$ cat src/rtl/toy_sequencer.sv
// ============================================================================
// Module   : toy_sequencer
// Brief    : Multi-cycle FETCH/DECODE/MEM/EXEC control sequencer with
//            ready handshake and wait timeout for the toy accumulator CPU.
// Revision : 1.0 - initial release
// ============================================================================
`default_nettype none

module toy_sequencer #(
    parameter int TIMEOUT = 15
) (
    input  logic       clk,
    input  logic       rst_n,
    input  logic       run,
    input  logic [3:0] opcode,
    input  logic       mem_ready,
    input  logic       carry,
    input  logic       zero,
    output logic       imem_rd,
    output logic       ir_ld,
    output logic [1:0] src_pc,
    output logic [2:0] alu_op,
    output logic       wr_t,
    output logic       wr_a,
    output logic       src_a,
    output logic       wr_dmem,
    output logic       rd_dmem,
    output logic       src_adr,
    output logic       src_data,
    output logic       halted,
    output logic       fault
);

    typedef enum logic [2:0] {
        S_IDLE   = 3'd0,
        S_FETCH  = 3'd1,
        S_DECODE = 3'd2,
        S_MEM    = 3'd3,
        S_EXEC   = 3'd4,
        S_HALT   = 3'd5
    } state_t;

    localparam logic [7:0] c_wait_limit = 8'(TIMEOUT - 1);

    localparam logic [3:0] c_op_jmp = 4'b0000;
    localparam logic [3:0] c_op_adc = 4'b0001;
    localparam logic [3:0] c_op_xor = 4'b0010;
    localparam logic [3:0] c_op_sbr = 4'b0011;
    localparam logic [3:0] c_op_ror = 4'b0100;
    localparam logic [3:0] c_op_tat = 4'b0101;
    localparam logic [3:0] c_op_or  = 4'b0110;
    localparam logic [3:0] c_op_hlt = 4'b0111;
    localparam logic [3:0] c_op_and = 4'b1000;
    localparam logic [3:0] c_op_ldc = 4'b1001;
    localparam logic [3:0] c_op_bcc = 4'b1010;
    localparam logic [3:0] c_op_bne = 4'b1011;
    localparam logic [3:0] c_op_ldi = 4'b1100;
    localparam logic [3:0] c_op_stt = 4'b1101;
    localparam logic [3:0] c_op_lda = 4'b1110;
    localparam logic [3:0] c_op_sta = 4'b1111;

    localparam logic [1:0] c_pc_inc  = 2'b00;
    localparam logic [1:0] c_pc_vec  = 2'b01;
    localparam logic [1:0] c_pc_hold = 2'b10;

    state_t     r_state;
    state_t     w_state_next;
    logic [7:0] r_wait_cnt;
    logic       r_fault;
    logic       w_timeout;
    logic       w_is_rd;
    logic       w_is_wr;
    logic       w_waiting;

    always_comb begin
        w_is_rd = 1'b0;
        w_is_wr = 1'b0;
        case (opcode)
            c_op_adc, c_op_xor, c_op_sbr, c_op_or,
            c_op_and, c_op_ldc, c_op_lda, c_op_ldi: w_is_rd = 1'b1;
            c_op_stt, c_op_sta:                     w_is_wr = 1'b1;
            default: ;
        endcase
    end

    assign w_waiting = ((r_state == S_FETCH) || (r_state == S_MEM)) && !mem_ready;

    always_ff @(posedge clk) begin
        if (!rst_n) begin
            r_state    <= S_IDLE;
            r_wait_cnt <= 8'd0;
            r_fault    <= 1'b0;
        end else begin
            r_state <= w_state_next;
            // Any state change restarts the count, so FETCH/MEM always start at 0.
            if (w_state_next != r_state)
                r_wait_cnt <= 8'd0;
            else if (w_waiting)
                r_wait_cnt <= r_wait_cnt + 8'd1;
            if (w_timeout)
                r_fault <= 1'b1;
        end
    end

    always_comb begin
        w_state_next = r_state;
        w_timeout    = 1'b0;
        imem_rd      = 1'b0;
        ir_ld        = 1'b0;
        src_pc       = c_pc_hold;
        alu_op       = 3'b000;
        wr_t         = 1'b0;
        wr_a         = 1'b0;
        src_a        = 1'b0;
        wr_dmem      = 1'b0;
        rd_dmem      = 1'b0;
        src_adr      = 1'b0;
        src_data     = 1'b0;
        halted       = 1'b0;

        case (r_state)
            S_IDLE: begin
                if (run)
                    w_state_next = S_FETCH;
            end
            S_FETCH: begin
                imem_rd = 1'b1;
                if (mem_ready) begin
                    ir_ld        = 1'b1;
                    w_state_next = S_DECODE;
                end else if (r_wait_cnt == c_wait_limit) begin
                    w_timeout    = 1'b1;
                    w_state_next = S_HALT;
                end
            end
            S_DECODE: begin
                if (opcode == c_op_hlt)
                    w_state_next = S_HALT;
                else if (w_is_rd || w_is_wr)
                    w_state_next = S_MEM;
                else
                    w_state_next = S_EXEC;
            end
            S_MEM: begin
                if (w_is_wr) begin
                    wr_dmem  = 1'b1;
                    src_adr  = (opcode == c_op_stt);
                    src_data = (opcode == c_op_stt);
                end else begin
                    rd_dmem = 1'b1;
                    // LDI is the only indirect load: address comes from T.
                    src_adr = (opcode == c_op_ldi);
                end
                if (mem_ready) begin
                    w_state_next = S_EXEC;
                end else if (r_wait_cnt == c_wait_limit) begin
                    w_timeout    = 1'b1;
                    w_state_next = S_HALT;
                end
            end
            S_EXEC: begin
                w_state_next = S_FETCH;
                src_pc       = c_pc_inc;
                case (opcode)
                    c_op_adc: begin alu_op = 3'b000; wr_a = 1'b1; end
                    c_op_sbr: begin alu_op = 3'b001; wr_a = 1'b1; end
                    c_op_ror: begin alu_op = 3'b100; wr_a = 1'b1; end
                    c_op_xor: begin alu_op = 3'b101; wr_a = 1'b1; end
                    c_op_or:  begin alu_op = 3'b110; wr_a = 1'b1; end
                    c_op_and: begin alu_op = 3'b111; wr_a = 1'b1; end
                    c_op_ldc, c_op_lda, c_op_ldi: begin
                        wr_a  = 1'b1;
                        src_a = 1'b1;
                    end
                    c_op_tat: wr_t = 1'b1;
                    c_op_stt: begin src_adr = 1'b1; src_data = 1'b1; end
                    c_op_jmp: src_pc = c_pc_vec;
                    c_op_bcc: src_pc = carry ? c_pc_inc : c_pc_vec;
                    c_op_bne: src_pc = zero  ? c_pc_inc : c_pc_vec;
                    default: ;
                endcase
            end
            S_HALT: begin
                halted = 1'b1;
            end
            default: begin
                w_state_next = S_IDLE;
            end
        endcase
    end

    assign fault = r_fault;

endmodule

`default_nettype wire

$ cat config.mk
export PLATFORM = asap7
export DESIGN_NAME = toy_sequencer
export DESIGN_NICKNAME = d
export VERILOG_FILES = /design/src/rtl/toy_sequencer.sv
export SDC_FILE = /design/constraint.sdc
export NUM_CORES = 1
export LEC_CHECK = 0
export BUFFER_PORTS_ARGS = -buffer_cell BUFx2_ASAP7_75t_R
export CORE_MARGIN = 1
export CORE_UTILIZATION = 57
export CORNER = BC
export CTS_CLUSTER_SIZE = 25
export DETAILED_ROUTE_END_ITERATION = 6
export PLACE_DENSITY = 0.95
export SLEW_MARGIN = 0
export SYNTH_ARGS = -nofsm -noshare
export SYNTH_HDL_FRONTEND = slang
export SYNTH_SLANG_ARGS = --single-unit
$ cat constraint.sdc
# times in ps, capacitances in fF
create_clock -name clk -period 482 [get_ports clk]
set_clock_uncertainty 5 [all_clocks]
set_input_delay 96.4 -clock clk [delete_from_list [all_inputs] [get_ports clk]]
set_output_delay 96.4 -clock clk [all_outputs]
set_load 0.5 [all_outputs]
* After elaboration in Yosys (flattened, before gate mapping)
Cells that the tools add are included.
** Word-level totals
- Input bits :: 10
- Output and inout port bits :: 16
- Register bits :: 12
- Logic and storage cells :: 76
** Cells by class
- Add/subtract/negate cells :: 1
- Reduce and logical (&&, ||, !) cells :: 12
- Eq/ne operators :: 22
- Muxes and demuxes :: 37
- Bitwise operators :: 1
** Operators with widths (count)
- 4-bit equality test, second input constant :: 8
- 1-bit 2-to-1 mux :: 24
- 3-bit 2-to-1 mux :: 7
- 3-bit one-hot mux with 6 select lines :: 1
- 4-bit by 3-bit equality test with 1-bit output, second input constant :: 4
- 3-bit one-hot mux with 5 select lines :: 1
- 9-bit OR reduction :: 1
- 8-bit by 1-bit adder with 8-bit output, second input constant :: 1
- 4-bit by 2-bit equality test with 1-bit output, second input constant :: 2
- 8-bit by 4-bit equality test with 1-bit output, second input constant :: 1
- 8-bit OR reduction :: 1
- 3-bit by 2-bit equality test with 1-bit output, second input constant :: 2
- 3-bit equality test, second input constant :: 2
- 2-bit OR reduction :: 3
- 4-bit by 1-bit equality test with 1-bit output, second input constant :: 1
- 4-bit zero test :: 1
- 1-bit one-hot mux with 2 select lines :: 2
- 3-bit by 1-bit equality test with 1-bit output, second input constant :: 1
- 3-bit zero test :: 1
- 3-bit != test :: 1
- 1-bit one-hot mux with 3 select lines :: 1
- 3-bit OR reduction :: 1
- 1-bit logical OR :: 2
- 2-bit 2-to-1 mux :: 1
- other kinds (3) :: 3

* Depth between registers and ports, before layout
Gate-level depths: netlist (run 1).
- Depth in word-level cells :: 9
- Gate-level depth with buffers :: 7
- Gate-level depth less buffers :: 5

* Worst setup path before layout (run 1)
Ideal clock, no wire load.
- Kind :: input port to output port
- Start point :: input port opcode[3]
- End point :: output port alu_op[1]
- Buffers on the path :: 1
- Arrival :: 174.9 ps
- Cell stages on the path :: 5
- Setup slack :: 205.7 ps
- Data required time :: 380.6 ps
- Cells stage by stage :: BUFx3 INVx1 AND3x1 AO21x1 AND3x1
** On the way
- Word-level cells in the longest chain between the ends :: 3
** RTL lines
- from (decl) :: line 15 : input logic [3:0] opcode,
- 4-bit equality test (tied with other cells) :: line 164 : case (opcode)
- 3-bit one-hot mux with 5 select lines * :: line 164
- 3-bit 2-to-1 mux * :: line 121 : case (r_state)
- to (decl) :: line 22 : output logic [2:0] alu_op,
Mark *: on every way between the ends. The rest lies on a longest branch, timed or not.

* Worst setup path after layout (run 1)
Ends and elaborated chain as after synthesis.

==> results list, run 1 <==
- Summing the sequential cell areas from Yosys gives 25.5% of the chip area.
* Drt first-iter violations: 25
- The clock net in this run drives a total of 12 sinks.
* CTS Buf Count: 3
- Vias in the first global route: 1,074
- The final-report hold violation count came to 0.
* Synth cell types: 30
* Share of layout cells above drive strength 1: 45.6%
- At the pin with the least slew margin, the transition time is 63.1 ps.
- CTS tree: done
- Max cap viols: 0
- The top cell types in the final layout, fill and taps aside, are BUFx2 (28), AND3x1 (14), DFFHQNx1 (12), INVx1 (10), AND4x1 (8).
* Setup crit start kind: primary input
- Routability-driven placement finished with a final weighted congestion of 0.499.
* Count of antenna-violating nets left after detailed routing: 0
- Total number of yosys warnings: 1
- The first global-routing pass estimated 440 microns of wire.
* Vias per cell: 6.55
- Area of the core: 22.3 sq um
- During I/O placement, the number of pins put on the boundary was 26.
- After floorplanning, the core was divided into 17 placement rows.
- After legalization and detailed placement, the total HPWL measured 204 microns.
- After layout, the design draws a total of 85.9 uW.
- In this run the cell area of the synthesized design comes to 13.7 sq um.
- Once the clock tree was built, the setup fixing pass inserted 0 buffers.
- TritonRoute pass-1 iters: 2
- The flow ran to the end, and the final reports show no timing, DRC or antenna violations.
- Most common cell after layout, fill and taps aside: BUFx2
- Data on the critical path is required at its endpoint by 381 ps.
- Synthesis handed over a netlist of 113 instances.
- Final period utilization: 63.6%
* Post-route cell area: 16.2 sq um
- After synthesis the netlist holds a flip-flop and latch count of 12.
- The count of buffers added on input and output ports is 25.
* Count of H-tree levels built during CTS: 1
- In this run the worst path has a maximum fanout of 12.
- For this run, the total global-route usage over all layers was measured as 6.92%.
- Worst reg-to-reg setup slack: 266 ps
- Wirelength per Cell: 1.55 microns
- Clock period minus worst slack: 307 ps
- Maximum clock rate: 3260 MHz
* Diode count: 0
- Measured against its own limit, the worst slew margin works out to 80.3%.
* Total placed instance area: 16.0 sq um
- In this run the power density over the cells is 5310 mW/mm^2.
* Clock transition at the registers of the reported paths: 14 ps
- The tree is rooted in a BUFx2.
- Final nets: 148
- A synthesized cell averages 0.122 sq um.
- At the later pin of the worst-skew pair, clock insertion delay measures 30 ps.
* Category of the worst setup path capture point: output port
- Worst-path cell with the longest stage delay: BUFx2
- For the final routed database, the setup TNS stands at 0 ps.
- The initial utilization of the core area, before any placement, comes to 61.6%.
* Net Count, Synth: 123
* Chip width: 6.91 microns
* Cell type group with the largest total delay on the critical path: buffers and inverters
- Pin count of the biggest net entering global routing: 13
* Unrepaired setup endpoints after global routing: false
* Max Buffers Root-to-Sink: 2
- Worst path cell trace: BUFx2 -> INVx1 -> AND3x1 -> AO21x1 -> AND3x1 -> BUFx2
- Worst Path Arrival: 205 ps
* Largest stage delay, worst path: 22 ps
* Total DRC errors in the routed layout: 0
- For this design the static power due to leakage is 0.0105 uW.
- By startpoint and endpoint, the worst setup path is classified as primary input to output port.
* Full die area: 47.8 sq um
- Height of the chip: 6.91 microns
* Number of hold buffers added after CTS: 0
* Min-Delay Path Class: flop to flop
* Final routed wirelength across all metal layers: 263 microns
- Number of buffers and inverters on the critical path: 3
- VDD sags by at most 0.00258 V.
- Setup-violating endpoint count in the final report: 0
- Number of instances resized during post-cts repair: 0
- Via count of the routed design: 1,113
- GRT overflow: 0
* Area delta synth->final: 17.7%
- Count of pins over their slew limit: 0
cell families (layout without fill, tap and decap cells):
kind of cell | Yosys count | in the layout | synth area share (%)
AND/OR/NAND/NOR | 52 | 52 | 38.1
AO/OA/AOI/OAI | 25 | 25 | 19.5
buffers and inverters | 17 | 40 | 8.80
flip-flops | 12 | 12 | 25.5
XOR/XNOR | 7 | 7 | 8.17
registers in the layout, indices dropped and copies added (netlist names):
signal      flops
fault           1
r_state         3
r_wait_cnt      8
tightest hold or removal path, cell delays in order (launching register included):
cell and delay, ps:
DFFHQNx1 35, INVx1 7, OA21x2 17
synthesized netlist by cell type:
cell / n / area, sq um
AND5x1: 3 / 0.350
AND2x2: 7 / 0.612
INVx3: 1 / 0.0729
OR5x1: 2 / 0.233
OR3x1: 2 / 0.175
OAI21x1: 3 / 0.350
OA211x2: 4 / 0.467
OR4x1: 2 / 0.204
INVx1: 10 / 0.437
AND4x1: 8 / 0.816
BUFx6f: 3 / 0.437
OR2x6: 1 / 0.175
AOI21x1: 3 / 0.350
BUFx3: 1 / 0.0875
OA33x2: 1 / 0.146
OAI22x1: 1 / 0.146
AND5x2: 1 / 0.292
INVx5: 1 / 0.102
XOR2x2: 6 / 0.962
NAND2x1: 4 / 0.350
XNOR2x2: 1 / 0.160
AND3x1: 14 / 1.22
NOR3x1: 1 / 0.160
AO21x1: 7 / 0.612
NOR2x1: 2 / 0.175
AND4x2: 1 / 0.117
OA21x2: 6 / 0.612
BUFx2: 1 / 0.0729
OR2x2: 4 / 0.350
DFFHQNx1: 12 / 3.50
path summary, 6_finish.rpt:
path,startpoint,to,cells past startpoint
worst max-delay path,opcode[3],alu_op[1],6
worst min-delay path,fault,fault,2
worst max register to register,r_wait_cnt[2],r_wait_cnt[7],5
worst min register to register,fault,fault,2
metrics by stage:
step,util (%),std cells,hold WS [ps],worst slack (ps)
after global placement,71.6,167,41.3,180
after detailed placement,71.6,167,41.7,178
final,72.5,170,41.7,175
after floorplan,-,113,40.4,206
after global routing,72.5,170,44.0,174
after CTS,72.5,170,42.3,178
final cells by class:
| type | count | area [sq um] |
|---|---|---|
| repair buffers | 25 | 1.82 |
| well taps | 34 | 0.991 |
| flip-flops and latches | 12 | 3.50 |
| clock buffers | 3 | 0.219 |
| inverters | 12 | 0.612 |
| fillers | 108 | 6.12 |
| multi-input cells | 84 | 9.04 |
power by group:
group          internal (uW)  switching (uW)
Clock                   8.42            11.8
Sequential              39.0            2.29
Combinational           11.5            12.9
metal layers:
metal / track usage [%] / part of all wire, % / routed length [microns]
M3: 12.3 / 46 / 122
M4: 3.43 / 9.9 / 26
M5: 3.15 / 6.1 / 16
M7: 0 / 0 / 0
M2: 15.3 / 37 / 98
M6: 0 / 0 / 0
Note: power is estimated with default switching activity, not from simulation.
==> run 2, diff against run 1 <==
- CORE_UTILIZATION: 57 -> 48
- PLACE_DENSITY: 0.95 -> 0.88
- clock period: 482 -> 275 ps (I/O delays scaled with it)
==> run 2 against run 1 <==
Clock power rose by 77%. Hold slack got worse by 8.2 ps. Register-to-register slack lost 210 ps. Setup slack worse by 160 ps. Global-route usage fell by 0.33 points. Total power increased by 76%. Routed wire length increased by 3.0%. Flip-flop and latch count unchanged. Critical path type is now flop to output port. Largest cell class unchanged.
==> results list, run 2 (synthesis results as in run 1) <==
- On the critical path, the stage with the largest delay is an instance of DFFHQNx1.
- Number of hold buffers added after CTS: 0
- Once placement finished, the instance area stood at 16.1 sq um.
- M4 Resource Use GR: 1.77%
- The net count of the finished layout is 148.
- The initialized floorplan defines 19 standard-cell rows.
- Across the run, the number of max-cap violations was 0.
- Leading cell types in the layout, fill and taps excluded: BUFx2 (28), AND3x1 (14), DFFHQNx1 (12), INVx1 (10), AND4x1 (8)
- Clock period minus worst slack: 258 ps
- The total overflow left after global routing is 0.
- At the pin with the least slew margin, the transition time is 65.0 ps.
- CTS Buf Count: 3
- Height of the chip: 7.35 microns
- The clock reaches the later pin of the worst-skew pair after 30 ps.
* M2 GRT Util: 14.0%
- Slew margin rel.: 79.7%
- Area delta synth->final: 18.6%
* CP required: 215 ps
* Via count of the routed design: 1,148
- Total DRC errors in the routed layout: 0
- Dividing the detail-routed via count by the number of cells gives 6.60.
- The detailed router finished its first iteration with 38 violations.
* Diode count: 0
* Max VDD drop: 0.00353 V
- Buffers inserted during post-CTS setup optimization: 0
- Chip width: 7.35 microns
* Fraction of M3 tracks used by global routing: 12.9%
* Full die area: 54.0 sq um
* GPL Wtd Cong: 0.497
* Largest reg by FF count: r_wait_cnt
- Worst path cell trace: INVx5 -> AND3x1 -> AO21x1 -> AND4x1 -> BUFx2
* Layer with the highest usage: M2
* Pin count of the biggest net entering global routing: 13
- Number of buffers and inverters on the critical path: 2
- Data arrives at the worst endpoint at 198 ps.
- Power density over cell area: 9260 mW/mm^2
* Fill cell count: 139
- Setup crit start kind: flop
- Max Buffers Root-to-Sink: 2
* Clock transition at the registers of the reported paths: 16 ps
- Setup TNS: 0 ps
- Wire length of the first global-routing pass: 453 microns
* Endpoints failing hold: 0
- Port Buf Inserts: 25
- CTS tree: done
* Crit Path Class: flop to output port
- Number of clock sinks: 12
- Count of H-tree levels built during CTS: 1
* Largest stage delay, worst path: 59 ps
* Min-Delay Path Class: primary input to flop
- For this design the static power due to leakage is 0.0105 uW.
* Initial Util: 50.6%
- Overall Global Routing Usage: 6.59%
- Area of the core: 27.1 sq um
- In this run the worst path has a maximum fanout of 10.
* Count of pins over their slew limit: 0
- Final period utilization: 93.7%
- The first detailed-routing pass took 2 iterations.
- Count of antenna-violating nets left after detailed routing: 0
- Most common cell after layout, fill and taps aside: BUFx2
- CTS root buf: BUFx2
- In the final layout, the share of cells above drive strength 1 is 45.6%.
- Once layout is complete, the utilization of the core stands at 60.0%.
* Detailed Place HPWL: 214 microns
- After detailed routing, the average wire length per cell comes to 1.56 microns.
- Category of the worst setup path capture point: output port
- Max reg flops: 8
* Cell type group with the largest total delay on the critical path: flip-flops
- Final routed wirelength across all metal layers: 271 microns
- Static timing analysis puts the maximum clock frequency at 3880 MHz.
- Setup violations remaining at the end of the flow were counted as 0.
* Result of the run: completed
- Unrepaired setup endpoints after global routing: false
* Vias in the first global route: 1,060
* Number of instances resized during post-cts repair: 0
- Post-route cell area: 16.3 sq um
- Pin placement for this block handled 26 I/O pins.
run 2: metal layers:
layer | vias to the layer above | wire [microns]
M7 | - | 0
M6 | 0 | 0
M4 | 16 | 27
M2 | 601 | 97
M5 | 0 | 15
M1 | 458 | -
M3 | 73 | 131
run 2: metrics by stage:
stage	hold WS, ps	total power (uW)	worst slack (ps)	instances
global placement	41.3	117	55.6	171
finish	33.5	151	17.3	174
detailed placement	41.4	117	52.0	171
CTS	33.6	151	18.7	174
floorplan	40.4	112	63.3	113
global route	32.4	156	11.1	174
run 2: final timing paths:
check | start | cells after the start | end | slack, ps
hold reg to reg | fault | 2 | fault | 42
setup / recovery | r_state[2] | 5 | src_adr | 17
setup reg to reg | r_wait_cnt[2] | 5 | r_wait_cnt[7] | 61
hold / removal | rst_n | 2 | r_state[1] | 34
run 2: power breakdown:
group | total, uW | internal, uW | switching, uW
clock network | 35.7 | 14.8 | 20.9
logic | 42.9 | 20.2 | 22.6
registers | 72.4 | 68.3 | 4.11
run 2: final cells by class:
class                           instances  area [sq um]  share of cell area [%]
Timing Repair Buffer                   25          1.82                    11.2
Inverter                               12         0.612                    3.76
Tap cell                               38          1.11                    6.80
Sequential cell                        12          3.50                    21.5
Clock buffer                            3         0.219                    1.34
Multi-Input combinational cell         84          9.04                    55.5
==> run 3, diff against run 2 <==
--- a/config.mk
+++ b/config.mk
@@ -9,3 +9,3 @@
 export CORE_MARGIN = 1
-export CORE_UTILIZATION = 48
+export CORE_UTILIZATION = 30
 export CORNER = BC
@@ -13,3 +13,3 @@
 export DETAILED_ROUTE_END_ITERATION = 6
-export PLACE_DENSITY = 0.88
+export PLACE_DENSITY = 0.65
 export SLEW_MARGIN = 0
==> constraint.sdc (replaced) <==
# times in ps, capacitances in fF
create_clock -name clk -period 275 [get_ports clk]
set_clock_uncertainty 5 [all_clocks]
set_input_delay 13.75 -clock clk [delete_from_list [all_inputs] [get_ports clk]]
set_output_delay 13.75 -clock clk [all_outputs]
set_load 0.5 [all_outputs]
==> run 3 against run 2 <==
Setup slack improved by 37 ps. Routed wire length rose by 4.8%. Sequential power barely moved. Hold slack got worse by 30 ps. Maximum frequency rose by 17%. Flip-flop and latch count did not move. Final area rose by 3.0%. Utilization fell by 21 points. Non-clock buffer count rose by 1. Critical path depth did not move. Total power rose by 7.8%. Via count fell by 2.2%. Critical endpoint unchanged.
==> results list, run 3 (synthesis results as in run 1) <==
- Total DRC errors in the routed layout: 0
* Most common cell after layout, fill and taps aside: BUFx2
* Net switching power: 50.7 uW
- Fill cell count: 227
- CTS tree: done
- r_wait_cnt holds more flip-flops than any other register.
- Cell-internal power: 112 uW
* Area delta synth->final: 22.1%
- Final Util: 38.7%
* Buffers inserted during post-CTS setup optimization: 0
- After clock tree synthesis, the clock-pin slew on the worst setup and hold paths is 18 ps.
* Count of H-tree levels built during CTS: 1
- The initial utilization of the core area, before any placement, comes to 31.7%.
- Final routed wirelength across all metal layers: 284 microns
* Crit Path Class: flop to output port
- In this run the worst path has a maximum fanout of 10.
- For the worst-skew pair, the clock arrives at the later sink with an insertion delay of 31 ps.
- Vias per cell: 6.04
* Reg2Reg Launch Point: r_wait_cnt[2]
- Min-Delay Path Class: primary input to flop
- Final period utilization: 80.3%
- The worst setup path is captured at an output port.
- TritonRoute pass-1 iters: 2
- Drt first-iter violations: 5
- Static timing analysis puts the maximum clock frequency at 4530 MHz.
- CTS root buf: BUFx2
- Wirelength per Cell: 1.53 microns
* Number of standard cells in the final layout excluding fillers: 186
* Full die area: 76.9 sq um
- The worst-case IR drop observed on VDD is 0.00141 V.
- Overall Global Routing Usage: 4.74%
* Unrepaired setup endpoints after global routing: false
- Number of instances resized during post-cts repair: 0
- The routed layout has 1,123 vias.
* Worst-path cell with the longest stage delay: DFFHQNx1
- Total Power Consumption: 163 uW
* Slew margin rel.: 79.8%
- Tracing the worst setup path back leads to its startpoint at r_state[2].
* Setup crit start kind: flop
- Startpoint of the worst hold path: rst_n
- At the end of routability-driven placement, the weighted congestion stood at 0.500.
- Top-level I/O count: 26
- Worst path cell trace: INVx5 -> AND3x1 -> AO21x1 -> AND4x1 -> BUFx2
* Wire length of the first global-routing pass: 473 microns
- Pin count of the biggest net entering global routing: 13
- Counting along the longest clock path gives a buffer depth of 2.
* Max reg flops: 8
* Switching portion of total power: 31.2%
- Max cap viols: 0
- Detailed Place HPWL: 217 microns
* Placement row count: 24
- The clock drives 12 sinks.
* Diode count: 0
- The via count of the first global-routing pass was 1,073.
- The worst path in the final design needs a cycle of 221 ps, including I/O delays and setup.
- STA puts the critical path data arrival time at 202 ps.
- In this run the tool buffered the top-level ports with 25 buffer cells.
* Count of antenna-violating nets left after detailed routing: 0
- Share of layout cells above drive strength 1: 46.4%
- Counting the buffers created by CTS gives 3.
- The largest single stage delay on the critical path is 60 ps.
- Static leakage power: 0.0107 uW
- Cell count after placement: 181
- After floorplanning, the core was sized to cover 43.4 sq um.
- In the final timing run, aggregate negative setup slack is 0 ps.
- The share of total power dissipated in sequential elements is 44.4%.
* Chip width: 8.77 microns
* Combinational Power Share: 26.6%
- The clock network is responsible for 29.0% of the overall power.
- The tightest hold path in the finished design has a slack of 3.56 ps.
- Height of the chip: 8.77 microns
- CP required: 256 ps
- Power spread over the standard cell area amounts to 9700 mW/mm^2.
- The library cells used most frequently in the layout, excluding fill and tap cells, are BUFx2 (29), AND3x1 (14), DFFHQNx1 (12), INVx1 (10), AND4x1 (8).
- At the pin with the least slew margin, the transition time is 64.7 ps.
- Across the whole layout, storage elements account for 3.50 sq um.
- The flow ran to the end, and the final reports show no timing, DRC or antenna violations.
- For this run, the post-layout net count is 149.
- The final-report hold violation count was 0.
- Footprint of the multi-input gates: 9.04 sq um
- Setup-violating endpoint count in the final report: 0
- Count of pins over their slew limit: 0
* GRT overflow: 0
run 3: final timing paths:
check	endpoint	slack, ps	cells after the start
setup reg to reg	r_wait_cnt[7]	60	5
hold / removal	r_state[1]	4	3
setup / recovery	src_adr	54	5
hold reg to reg	fault	42	2
run 3: what timing repair did:
item                       in CTS  in global routing
hold buffers                    1                  0
hold endpoints to repair        4                  0
setup endpoints to repair       0                  0
run 3: through the flow:
step / cell area, sq um / worst slack [ps]
floorplan: 13.7 / 63.3
global placement: 16.4 / 60.5
detailed placement: 16.4 / 58.3
CTS: 16.8 / 55.1
global route: 16.8 / 49.9
finish: 16.8 / 54.1
run 3: power by group through the flow:
stage / registers (uW) / clock network, uW / logic [uW]
CTS: 72.2 / 47.9 / 43.3
floorplan: 72.5 / 0 / 39.1
finish: 72.3 / 47.2 / 43.3
global route: 72.3 / 50.1 / 45.1
global placement: 74.6 / 0 / 42.4
detailed placement: 74.7 / 0 / 42.9
run 3: cell type report:
cell class / instances / area share, %
clock buffers: 4 / 2.00
inverters: 12 / 3.65
multi-input cells: 84 / 53.9
flip-flops and latches: 12 / 20.9
well taps: 48 / 8.34
repair buffers: 26 / 11.3
run 3: per-layer routing:
layer / routed length (microns) / up-vias / track usage [%]
M1: - / 461 / -
M2: 115 / 591 / 10.4
M3: 131 / 58 / 8.66
M4: 27 / 13 / 2.09
M5: 9 / 0 / 2.08
M6: 0 / 0 / 0
M7: 0 / - / 0
run 3: worst max-delay path, delay by kind of cell, from the launching register on:
| family | cells | cell delay [ps] |
|---|---|---|
| simple gates | 2 | 60 |
| flops | 1 | 60 |
| buf+inv | 2 | 29 |
| compound gates | 1 | 20 |
